==> config.mk <==
export PLATFORM = asap7
export DESIGN_NAME = wb_burst_tester
export DESIGN_NICKNAME = d
export VERILOG_FILES = /design/src/rtl/wb_burst_tester.sv
export SDC_FILE = /design/constraint.sdc
export NUM_CORES = 1
export LEC_CHECK = 0
export BUFFER_PORTS_ARGS = -buffer_cell BUFx2_ASAP7_75t_R
export CORE_MARGIN = 1.5
export CORE_UTILIZATION = 25
export CORNER = WC
export CTS_CLUSTER_SIZE = 8
export DETAILED_ROUTE_END_ITERATION = 16
export GPL_ROUTABILITY_DRIVEN = 0
export PLACE_DENSITY = 0.43
export SLEW_MARGIN = 20
export SYNTH_ARGS = -nofsm -noshare
export SYNTH_HDL_FRONTEND = slang
export SYNTH_SLANG_ARGS = --single-unit
==> constraint.sdc <==
# times in ps, capacitances in fF
create_clock -name clk -period 825 [get_ports clk]
set_input_delay 165 -clock clk [delete_from_list [all_inputs] [get_ports clk]]
set_output_delay 165 -clock clk [all_outputs]
set_load 10 [all_outputs]
==> src/rtl/wb_burst_tester.sv <==
`default_nettype none
// +----------------------------------------------------------------------------+
// | Module  : wb_burst_tester                                                  |
// | Brief   : Wishbone B4 master that writes patterned bursts, reads them back |
// |           and counts mismatches and bus errors.                            |
// | Revision: 1.0                                                              |
// +----------------------------------------------------------------------------+
module wb_burst_tester #(
   parameter int unsigned   AW         = 32,
   parameter int unsigned   DW         = 32,
   parameter logic [AW-1:0] BASE_ADR   = AW'(32'h1000),
   parameter int unsigned   BEATS      = 4,
   parameter int unsigned   BURSTS     = 1,
   parameter bit            BURST_MODE = 1'b1,
   parameter logic [DW-1:0] PATTERN    = DW'(32'h12345678)
) (
   input  logic            clk,
   input  logic            reset,
   input  logic            start,
   output logic [AW-1:0]   adr,
   output logic [1:0]      bte,
   output logic [2:0]      cti,
   output logic            cyc,
   output logic            stb,
   output logic            we,
   output logic [DW/8-1:0] sel,
   output logic [DW-1:0]   dat,
   input  logic            ack,
   input  logic            err,
   input  logic [DW-1:0]   dat_i,
   output logic            busy,
   output logic            done,
   output logic            pass,
   output logic [15:0]     err_cnt
);
   localparam int unsigned     c_IW         = $clog2(BEATS*BURSTS+1);
   localparam int unsigned     c_BW         = $clog2(BEATS+1);
   localparam int unsigned     c_NW         = $clog2(BURSTS+1);
   localparam logic [AW-1:0]   c_STEP       = AW'(DW/8);
   localparam logic [c_BW-1:0] c_LAST_BEAT  = c_BW'(BEATS-1);
   localparam logic [c_NW-1:0] c_LAST_BURST = c_NW'(BURSTS-1);

   typedef enum logic [2:0] {
      S_IDLE = 3'd0,
      S_WR   = 3'd1,
      S_WGAP = 3'd2,
      S_RGAP = 3'd3,
      S_RD   = 3'd4,
      S_DONE = 3'd5
   } state_t;

   state_t          r_state, w_state;
   logic [AW-1:0]   r_adr, w_adr;
   logic [DW-1:0]   r_dat, w_dat;
   logic [2:0]      r_cti, w_cti;
   logic            r_cyc, w_cyc;
   logic            r_we, w_we;
   logic [c_IW-1:0] r_idx, w_idx;
   logic [c_BW-1:0] r_beat, w_beat;
   logic [c_NW-1:0] r_burst, w_burst;
   logic [15:0]     r_err_cnt, w_err_cnt;
   logic            r_busy, w_busy;
   logic            r_done, w_done;
   logic            r_pass, w_pass;

   logic            w_hit;
   logic            w_err_inc;
   logic [DW-1:0]   w_exp;
   logic [c_IW-1:0] w_idx_inc;
   logic [c_BW-1:0] w_beat_inc;

   function automatic logic [2:0] f_cti(input logic [c_BW-1:0] beat);
      if (!BURST_MODE)
         return 3'b000;
      return (beat == c_LAST_BEAT) ? 3'b111 : 3'b010;
   endfunction

   always_ff @(posedge clk or posedge reset) begin
      if (reset) begin
         r_state   <= S_IDLE;
         r_adr     <= BASE_ADR;
         r_dat     <= '0;
         r_cti     <= 3'b000;
         r_cyc     <= 1'b0;
         r_we      <= 1'b0;
         r_idx     <= '0;
         r_beat    <= '0;
         r_burst   <= '0;
         r_err_cnt <= 16'd0;
         r_busy    <= 1'b0;
         r_done    <= 1'b0;
         r_pass    <= 1'b0;
      end else begin
         r_state   <= w_state;
         r_adr     <= w_adr;
         r_dat     <= w_dat;
         r_cti     <= w_cti;
         r_cyc     <= w_cyc;
         r_we      <= w_we;
         r_idx     <= w_idx;
         r_beat    <= w_beat;
         r_burst   <= w_burst;
         r_err_cnt <= w_err_cnt;
         r_busy    <= w_busy;
         r_done    <= w_done;
         r_pass    <= w_pass;
      end
   end

   always_comb begin
      w_state    = r_state;
      w_adr      = r_adr;
      w_dat      = r_dat;
      w_cti      = r_cti;
      w_cyc      = r_cyc;
      w_we       = r_we;
      w_idx      = r_idx;
      w_beat     = r_beat;
      w_burst    = r_burst;
      w_busy     = r_busy;
      w_done     = r_done;
      w_pass     = r_pass;
      w_hit      = r_cyc & (ack | err);
      w_exp      = PATTERN ^ DW'(r_idx);
      w_idx_inc  = r_idx + c_IW'(1);
      w_beat_inc = r_beat + c_BW'(1);
      // err wins over data compare, so ack+err together costs a single count
      w_err_inc  = w_hit & (err | ((r_state == S_RD) & (dat_i != w_exp)));
      w_err_cnt  = r_err_cnt;
      if (w_err_inc && (r_err_cnt != 16'hFFFF))
         w_err_cnt = r_err_cnt + 16'd1;

      case (r_state)
         S_IDLE, S_DONE: begin
            if (start) begin
               w_state   = S_WR;
               w_adr     = BASE_ADR;
               w_dat     = PATTERN;
               w_cti     = f_cti('0);
               w_cyc     = 1'b1;
               w_we      = 1'b1;
               w_idx     = '0;
               w_beat    = '0;
               w_burst   = '0;
               w_err_cnt = 16'd0;
               w_busy    = 1'b1;
               w_done    = 1'b0;
               w_pass    = 1'b0;
            end
         end
         S_WR, S_RD: begin
            if (w_hit) begin
               w_adr = r_adr + c_STEP;
               w_idx = w_idx_inc;
               if (r_beat == c_LAST_BEAT) begin
                  w_beat = '0;
                  w_cyc  = 1'b0;
                  w_we   = 1'b0;
                  w_dat  = '0;
                  w_cti  = 3'b000;
                  if (r_burst != c_LAST_BURST) begin
                     w_burst = r_burst + c_NW'(1);
                     w_state = (r_state == S_WR) ? S_WGAP : S_RGAP;
                  end else if (r_state == S_WR) begin
                     // read-back restarts from the base of the written region
                     w_burst = '0;
                     w_adr   = BASE_ADR;
                     w_idx   = '0;
                     w_state = S_RGAP;
                  end else begin
                     w_state = S_DONE;
                     w_busy  = 1'b0;
                     w_done  = 1'b1;
                     w_pass  = (w_err_cnt == 16'd0);
                  end
               end else begin
                  w_beat = w_beat_inc;
                  w_cti  = f_cti(w_beat_inc);
                  if (r_state == S_WR)
                     w_dat = PATTERN ^ DW'(w_idx_inc);
               end
            end
         end
         S_WGAP: begin
            w_state = S_WR;
            w_cyc   = 1'b1;
            w_we    = 1'b1;
            w_dat   = PATTERN ^ DW'(r_idx);
            w_cti   = f_cti('0);
         end
         S_RGAP: begin
            w_state = S_RD;
            w_cyc   = 1'b1;
            w_we    = 1'b0;
            w_dat   = '0;
            w_cti   = f_cti('0);
         end
         default: begin
            w_state = S_IDLE;
            w_cyc   = 1'b0;
            w_we    = 1'b0;
         end
      endcase
   end

   assign adr     = r_adr;
   assign bte     = 2'b00;
   assign cti     = r_cti;
   assign cyc     = r_cyc;
   assign stb     = r_cyc;
   assign we      = r_we;
   assign sel     = '1;
   assign dat     = r_dat;
   assign busy    = r_busy;
   assign done    = r_done;
   assign pass    = r_pass;
   assign err_cnt = r_err_cnt;

endmodule
`default_nettype wire

==> metrics.cfg, run 1 <==
[setup_path]
max_stage_delay_ps=119
critPathRequiredTime_ps=888
critPathSlowestCell=DFFASRHQNx1
critical_path.cell_chain=OR3x1, OR4x1, OR4x1, OR5x1, OR5x1, OR5x1, NAND2x1, AND3x1
worst-path-max-fanout=5
r2r_cells=8
critPathLaunch=adr[6]$_DFFE_PP0P_
r2r-start=adr[6]$_DFFE_PP0P_
criticalPathCategory=reg2reg
cp-start-kind=flip-flop
cp-end-kind=flip-flop
timing.critical_path.mode_cell=OR5x1
critPathArrivalTime_ps=742

[synthesis]
avgSynthCellArea_sq_um=0.129
synth_area_sq_um=59.2
synthFlopType=DFFASRHQNx1
synth_cell_types=33
synth_top_cell_area_share_pct=42.3
synth_seq_cells=66
yosysWarnings=1
synthArstFlopShare_pct=100
synthCells=458
ys_seq_area_share_pct=42.3
synth.area.top_cells=DFFASRHQNx1 (42%), BUFx2 (6.2%), INVx1 (6.0%), XNOR2x2 (5.7%), AND3x1 (4.7%)
synth_area_leader_cell=DFFASRHQNx1

[clock_tree]
clock_sinks=66
cts_inserted_buffers=9
postCtsSetupBuffers=0
htree_levels=3
hold_buffers=0
clockBufferDepth=2
cts_tree=done
cts_resized=0
clkLatencyLatePin_ps=92
clk_pin_slew_ps=33
cts_root_buffer=BUFx4

[global_route]
overflow=0
grt_use_total_pct=5.07
grt_pass1_vias=4072
grt_start_max_net_pins=46
grt_pass1_wl_um=2220

[place]
placed_cells_incl_taps=717
port_buffers=107
pre_cts_ws_ps=121
dpl.hpwl_um=1100

[cells_and_area]
instances_no_fill=731
nets=653
mostFrequentLayoutCells=BUFx2 (112), INVx1 (80), TIEHIx1 (70)
area_growth_syn_to_layout_pct=21.5
drive_gt1_share_pct=32.3
diodes=0
final_common_cell=BUFx2

[pwr]
power.total_uw=379
irDropWorstVdd_v=0.00169
powerDensity_nw_per_um2=5270
leakagePower_nw=737

[die]
die_h_um=18.4
io_pins=132
die-width_um=18.4
rows=56
start_util_pct=25.5
fp.coreArea_sq_um=232
dieArea_sq_um=338

[drt]
drt-total-wl_um=1400
wl_m2_um=612
wl_per_cell_um=1.92
vias=4343
viasPerCell=5.94
wl_m4_um=107
drtIter0Drc=88
ant_nets=0
dr.pass1.iters=3
route.detailed.drc=0
wl_m3_um=641

[status]
status=complete, no violations

[sta]
fmax_mhz=1470
rsz0062_at_grt=false
fin_crit_sh_pct=82.3
skew_ps=7.04
setup-tns-final_ps=0
fin_ws_ps=146
drv_slew=0
hold_viol=0
slew_headroom_pct=34.1
setup_violations=0
tightestPinTransition_ps=211
min_period_ps=679

[hold_path]
hold_path_class=reg2reg
hold_path_startpoint=cti[1]$_DFFE_PP0P_
hold_depth=1

[job]
cap_violations=0

[power by group]
part           switching, mW  internal, mW
clock                 0.0255        0.0183
combinational          0.160        0.0791
sequential            0.0182        0.0774
[sequential cells by signal, summed over array words and instances (netlist names)]
register / flops
pass: 1
r_beat: 3
err_cnt: 16
busy: 1
dat: 4
cti: 2
we: 1
r_state: 3
r_idx: 3
done: 1
cyc: 1
adr: 30
[metrics by stage]
stage,utilization (%),hold slack [ps],instance area [sq um]
4_1_cts,31.0,85.9,71.9
6_report,31.0,84.2,71.9
2_1_floorplan,-,79.9,63.0
3_3_place_gp,30.5,83.8,70.6
5_1_grt,31.0,88.1,71.9
3_5_place_dp,30.5,86.2,70.6
[logic make-up after synthesis]
kind of cell	count (synthesis)	synth area share (%)
buf+inv	132	12.3
other cells	2	0.148
simple gates	164	25.6
compound gates	71	13.5
flops	66	42.3
xor+xnor	23	6.26
[per-layer routing]
layer / global-route usage, % / share of wire (%) / vias to the layer above
M1: - / - / 1692
M7: 0 / 0 / -
M6: 0 / 0 / 0
M4: 2.35 / 7.6 / 61
M3: 9.63 / 46 / 210
M2: 11.6 / 44 / 2380
M5: 1.32 / 2.9 / 0
[cell usage after synthesis, types with 15 or more instances]
cell and number:
OR3x1 22, AND2x2 23, OA21x2 16, NOR2x1 15, OR4x1 18, BUFx2 50
NAND2x1 27, DFFASRHQNx1 66, AO21x1 19, AND3x1 32, XNOR2x2 21, INVx1 81
[area by class of cell]
type | count | area (sq um)
clock buffers | 11 | 1.06
clock inverters | 3 | 0.219
fillers | 1153 | 160
inverters | 81 | 3.57
multi-input cells | 258 | 26.8
flip-flops and latches | 66 | 25.0
well taps | 112 | 3.27
tie cells | 90 | 3.94
repair buffers | 110 | 8.02
[worst max-delay path: cells and delay by family (launching register included)]
kind             cells  cell delay, ps
and+or+nand+nor      8             530
DFF                  1             119
[worst paths after layout]
kind	endpoint	slack [ps]
max	adr[28]$_DFFE_PP0P_	146
min	cti[1]$_DFFE_PP0P_	84
max reg2reg	adr[28]$_DFFE_PP0P_	146
min reg2reg	cti[1]$_DFFE_PP0P_	84
max in group asynchronous	adr[3]$_DFFE_PP0P_	525
min in group asynchronous	err_cnt[7]$_DFF_PP0_	124
Note: power is estimated with default switching activity, not from simulation.
==> run 2: changes to the inputs <==
--- a/config.mk
+++ b/config.mk
@@ -12,7 +12,7 @@
 export CTS_CLUSTER_SIZE = 8
 export DETAILED_ROUTE_END_ITERATION = 16
 export GPL_ROUTABILITY_DRIVEN = 0
-export PLACE_DENSITY = 0.43
+export PLACE_DENSITY = 0.44
 export SLEW_MARGIN = 20
 export SYNTH_ARGS = -nofsm -noshare
 export SYNTH_HDL_FRONTEND = slang
==> constraint.sdc (replaced) <==
# times in ps, capacitances in fF
create_clock -name clk -period 564 [get_ports clk]
set_input_delay 112.8 -clock clk [delete_from_list [all_inputs] [get_ports clk]]
set_output_delay 112.8 -clock clk [all_outputs]
set_load 10 [all_outputs]
==> run 2 against run 1 <==
Net effect: the run now ends with negative setup slack unresolved; sequential share of layout area is 2.4 points lower; critical path depth increased by 1; global-route usage rose by 0.070 points; combinational power increased by 62%; clock power up 77%; worst setup slack got worse by 190 ps; first-iteration DRC count down 3.4%; cell count up 8.9%.
==> metrics.cfg, run 2 (same netlist as run 1, synthesis figures left out) <==
[clock_tree]
cts_root_buffer=BUFx4
cts_inserted_buffers=9  ; unchanged
htree_levels=3  ; unchanged
clock_sinks=66  ; unchanged
cts_tree=done
hold_buffers=0  ; unchanged
clkLatencyLatePin_ps=92  ; about the same
clk_pin_slew_ps=35  ; +3 ps
clockBufferDepth=2  ; unchanged

[cells_and_area]
nets=716  ; +9.6%
instances_no_fill=796  ; +8.9%
mostFrequentLayoutCells=BUFx2 (168), INVx1 (80), TIEHIx1 (70)
area_growth_syn_to_layout_pct=30.6
diodes=0  ; unchanged
final_common_cell=BUFx2
regArea_sq_um=25.0  ; unchanged
largest_reg_flops=30  ; unchanged
fill_cells=1203  ; +4.3%
drive_gt1_share_pct=39.0  ; +6.7 points
multi_input_area_sq_um=26.9  ; +0.44%

[status]
violations=negative setup slack
status=complete, but fails checks

[die]
fp.coreArea_sq_um=232  ; unchanged
rows=56  ; unchanged
start_util_pct=25.5  ; unchanged
die_h_um=18.4  ; unchanged
die-width_um=18.4  ; unchanged
dieArea_sq_um=338  ; unchanged
io_pins=132  ; unchanged

[sta]
fin_ws_ps=-42.2  ; -188 ps
tightestPinTransition_ps=196  ; -15.4 ps
hold_viol=0  ; unchanged
setup_violations=6  ; +6
rsz0062_at_grt=true
drv_slew=0  ; unchanged
fin_crit_sh_pct=107  ; +25 points
fmax_mhz=1650  ; +12%
slew_headroom_pct=38.9  ; +4.8 points
min_period_ps=606  ; -73.1 ps
skew_ps=6.77  ; -0.270 ps

[setup_path]
max_stage_delay_ps=103  ; -16 ps
cp-end-kind=flip-flop
r2r-start=adr[5]$_DFFE_PP0P_
ff2ff_setup_slack_ps=-42  ; -188 ps
timing.critical_path.mode_cell=OR5x1
timing.rr.end=adr[28]$_DFFE_PP0P_
cp-start-kind=flip-flop
path_buf_inv=1  ; +1
critical_path.cell_chain=BUFx3, OR3x1, OR4x1, OR4x1, OR5x1, OR5x1, OR5x1, NAND2x1, AND3x1
criticalPathCategory=reg2reg
critPathRequiredTime_ps=629  ; -259 ps
critPathArrivalTime_ps=671  ; -71 ps
path_delay_family=simple AND/OR/NAND/NOR gates
critPathSlowestCell=DFFASRHQNx1
r2r_cells=9  ; +1
worst-path-max-fanout=3  ; -2

[pwr]
leakagePower_nw=846  ; +15%
irDropWorstVdd_v=0.00250  ; +48%
powerDensity_nw_per_um2=7680  ; +46%
power.total_uw=594  ; +57%

[hold_path]
hold_path_class=in2async

[drt]
viasPerCell=5.87  ; -1.2%
route.detailed.drc=0  ; unchanged
vias=4674  ; +7.6%
drtIter0Drc=85  ; -3.4%
dr.pass1.iters=4  ; +1
wl_per_cell_um=1.81  ; -5.4%
ant_nets=0  ; unchanged
drt-total-wl_um=1440  ; +3.0%

[place]
dpl.hpwl_um=1160  ; +5.7%
placed_cells_incl_taps=776  ; +8.2%
pre_cts_ws_ps=-46.5  ; -167 ps
port_buffers=107  ; unchanged

[global_route]
grt_start_max_net_pins=42  ; -8.7%
grt_pass1_wl_um=2280  ; +2.7%
overflow=0  ; unchanged
grt_pass1_vias=4379  ; +7.5%
grt_use_total_pct=5.14  ; +0.070 points

[job]
cap_violations=0  ; unchanged

[run 2: how the worst max path moves through the flow]
stage / cells past startpoint / end / from
after global routing: 8 / adr[31]$_DFFE_PP0P_ / adr[5]$_DFFE_PP0P_
final: 9 / adr[28]$_DFFE_PP0P_ / adr[5]$_DFFE_PP0P_
after floorplan: 8 / adr[31]$_DFFE_PP0P_ / adr[7]$_DFFE_PP0P_
after detailed placement: 8 / adr[29]$_DFFE_PP0P_ / adr[5]$_DFFE_PP0P_
after global placement: 8 / adr[29]$_DFFE_PP0P_ / adr[5]$_DFFE_PP0P_
after CTS: 9 / adr[28]$_DFFE_PP0P_ / adr[5]$_DFFE_PP0P_
[run 2: power by group]
part / switching, mW / internal, mW / leakage [nW]
registers: 0.0151 / 0.113 / 134
clock network: 0.0399 / 0.0377 / 28.5
logic: 0.253 / 0.134 / 684
[run 2: metrics by stage]
stage / hold WS [ps] / TNS [ps] / area (sq um) / utilization [%]
after floorplan: 79.9 / -272 / 63.2 / -
after global placement: 84.0 / -246 / 75.2 / 32.4
after detailed placement: 85.3 / -297 / 75.2 / 32.4
after CTS: 61.2 / -202 / 77.0 / 33.2
after global routing: 59.3 / -409 / 77.3 / 33.3
final: 63.1 / -183 / 77.3 / 33.3
[run 2: area by class of cell]
type                    count  area share [%]
well taps                 112            4.23
inverters                  81            4.62
tie cells                  90            5.09
clock buffers              13            1.87
clock inverters             3           0.340
multi-input cells         258            34.8
flip-flops and latches     66            32.4
repair buffers            173            16.6
[run 2: what timing repair did]
action,in CTS,in global routing
gates cloned,0,0
setup buffers,1,3
pin swaps,4,2
resized for setup,3,1
setup endpoints to repair,7,20
[run 2: per-layer routing]
layer	routed length, um	GRT usage, %	vias to the layer above	part of all wire (%)
M4	133	2.41	54	9.2
M6	0	0	0	0
M3	632	9.37	260	44
M5	36	1.28	0	2.5
M7	0	0	-	0
M1	-	-	1821	-
M2	642	12.2	2539	44
==> run 3: changes to the inputs <==
--- a/config.mk
+++ b/config.mk
@@ -5,7 +5,7 @@
 export SDC_FILE = /design/constraint.sdc
 export NUM_CORES = 1
 export LEC_CHECK = 0
-export BUFFER_PORTS_ARGS = -buffer_cell BUFx2_ASAP7_75t_R
+export BUFFER_PORTS_ARGS = -buffer_cell BUFx4_ASAP7_75t_R
 export CORE_MARGIN = 1.5
 export CORE_UTILIZATION = 25
 export CORNER = WC
==> run 3 against run 2 <==
Net effect: the run still ends with negative setup slack unresolved; final area is 3.9% higher; worst hold slack worse by 2.2 ps; cell count is 0.50% lower; total power is 3.5% higher; fmax is 1.4% higher; first-iteration DRC count is 1.2% higher; utilization is 1.3 points higher; routed wire length is 0.14% lower.
==> metrics.cfg, run 3 (same netlist as run 1, synthesis figures left out) <==
[status]
status=complete, but fails checks
violations=negative setup slack

[pwr]
powerDensity_nw_per_um2=7660  ; -0.33%
power.total_uw=615  ; +3.5%
irDropWorstVdd_v=0.00311  ; +24%
leakagePower_nw=968  ; +14%

[drt]
dr.pass1.iters=3  ; -1
viasPerCell=5.85  ; -0.44%
vias=4630  ; -0.94%
drt-total-wl_um=1440  ; -0.14%
drtIter0Drc=86  ; +1.2%
route.detailed.drc=0  ; unchanged
ant_nets=0  ; unchanged
wl_per_cell_um=1.82  ; +0.37%

[cells_and_area]
drive_gt1_share_pct=38.7  ; -0.36 points
nets=714  ; -0.28%
fill_cells=1186  ; -1.4%
final_common_cell=BUFx4
mostFrequentLayoutCells=BUFx4 (116), INVx1 (80), TIEHIx1 (70)
finalInstanceArea_sq_um=80.3  ; +3.9%
largest_reg_flops=30  ; unchanged
diodes=0  ; unchanged
area_growth_syn_to_layout_pct=35.6
regArea_sq_um=25.0  ; unchanged
multi_input_area_sq_um=26.9  ; unchanged

[sta]
slew_headroom_pct=47.0  ; +8.2 points
setup_violations=6  ; unchanged
skew_ps=7.30  ; +0.536 ps
rsz0062_at_grt=true
drv_slew=0  ; unchanged
min_period_ps=598  ; -8.08 ps
fin_crit_sh_pct=106  ; -1.4 points
tightestPinTransition_ps=169  ; -26.2 ps
fin_ws_ps=-34.1  ; +8.08 ps
hold_viol=0  ; unchanged
setup-tns-final_ps=-141  ; +42.0 ps
fmax_mhz=1670  ; +1.4%

[global_route]
grt_start_max_net_pins=37  ; -12%
grt_use_total_pct=5.17  ; +0.035 points
m2_usage_pct=12.5  ; +0.29 points
m3_usage_pct=9.17  ; -0.20 points
grt_pass1_vias=4406  ; +0.62%
top_usage_layer=M2
grt_pass1_wl_um=2290  ; +0.40%
overflow=0  ; unchanged
use_m4_pct=2.82  ; +0.41 points

[hold_path]
hold_path_class=in2async

[setup_path]
max_stage_delay_ps=102  ; about the same
critical_path.cell_chain=OR5x1, OR4x1, OR5x1, OR4x1, OR4x1, BUFx3, XNOR2x2, AND2x2
cp-start-kind=flip-flop
timing.critical_path.mode_cell=OR4x1
cp-end-kind=flip-flop
path_delay_family=simple AND/OR/NAND/NOR gates
worst-path-max-fanout=4  ; +1
path_buf_inv=1  ; unchanged
criticalPathCategory=reg2reg
critPathArrivalTime_ps=662  ; -9 ps
critPathSlowestCell=DFFASRHQNx1
critPathRequiredTime_ps=628  ; about the same
ff2ff_setup_slack_ps=-34  ; +8 ps

[clock_tree]
cts_inserted_buffers=9  ; unchanged
clk_pin_slew_ps=32  ; -3 ps
clock_sinks=66  ; unchanged
cts_tree=done
htree_levels=3  ; unchanged
clkLatencyLatePin_ps=93  ; about the same
clockBufferDepth=2  ; unchanged
hold_buffers=0  ; unchanged
cts_root_buffer=BUFx4

[die]
start_util_pct=25.5  ; unchanged
rows=56  ; unchanged
die_h_um=18.4  ; unchanged
io_pins=132  ; unchanged
die-width_um=18.4  ; unchanged
dieArea_sq_um=338  ; unchanged
fp.coreArea_sq_um=232  ; unchanged

[place]
port_buffers=107  ; unchanged
pre_cts_ws_ps=-45.1  ; +1.34 ps
dpl.hpwl_um=1150  ; -1.0%
place_area_sq_um=78.2  ; +4.1%

[job]
cap_violations=0  ; unchanged

## run 3: per-layer routing
metal / part of all wire (%) / wire length (um)
M2: 45 / 645
M3: 44 / 629
M4: 9.6 / 138
M5: 1.9 / 28
M6: 0 / 0
M7: 0 / 0
## run 3: final timing paths
path | from | endpoint | depth (start not counted)
max in group asynchronous | reset | dat[1]$_DFFE_PP0P_ | 3
worst min-delay path | reset | adr[25]$_DFFE_PP0P_ | 2
worst max-delay path | adr[9]$_DFFE_PP0P_ | adr[29]$_DFFE_PP0P_ | 8
worst min register to register | we$_DFFE_PP0P_ | we$_DFFE_PP0P_ | 1
worst max register to register | adr[9]$_DFFE_PP0P_ | adr[29]$_DFFE_PP0P_ | 8
min in group clk | start | r_state[2]$_DFFE_PP0P_ | 3
## run 3: cell type report
type                       count  share of cell area, %
sequential                    66                   31.2
tie                           90                   4.90
multi-input combinational    258                   33.5
timing repair buffer         171                   19.7
clock inverter                 1                 0.0908
tap                          112                   4.07
clock buffer                  13                   2.09
inverter                      81                   4.45
## run 3: report_power, final
| part | leakage (nW) | internal (mW) | switching (mW) |
|---|---|---|---|
| registers | 134 | 0.113 | 0.0145 |
| logic | 803 | 0.152 | 0.253 |
| clock network | 31.0 | 0.0438 | 0.0370 |
## run 3: what timing repair did
item / 4_1_cts / 5_1_grt
gates resized for setup: 3 / 1
setup buffers: 0 / 3
pin swaps: 7 / 0
endpoints found under the setup margin: 7 / 16
## run 3: per-stage QoR
step	std cells	hold WS [ps]	utilization [%]
after floorplan	546	79.9	-
after global placement	775	83.6	33.7
after detailed placement	775	85.5	33.7
after CTS	789	59.2	34.5
after global routing	792	55.5	34.6
final	792	60.9	34.6
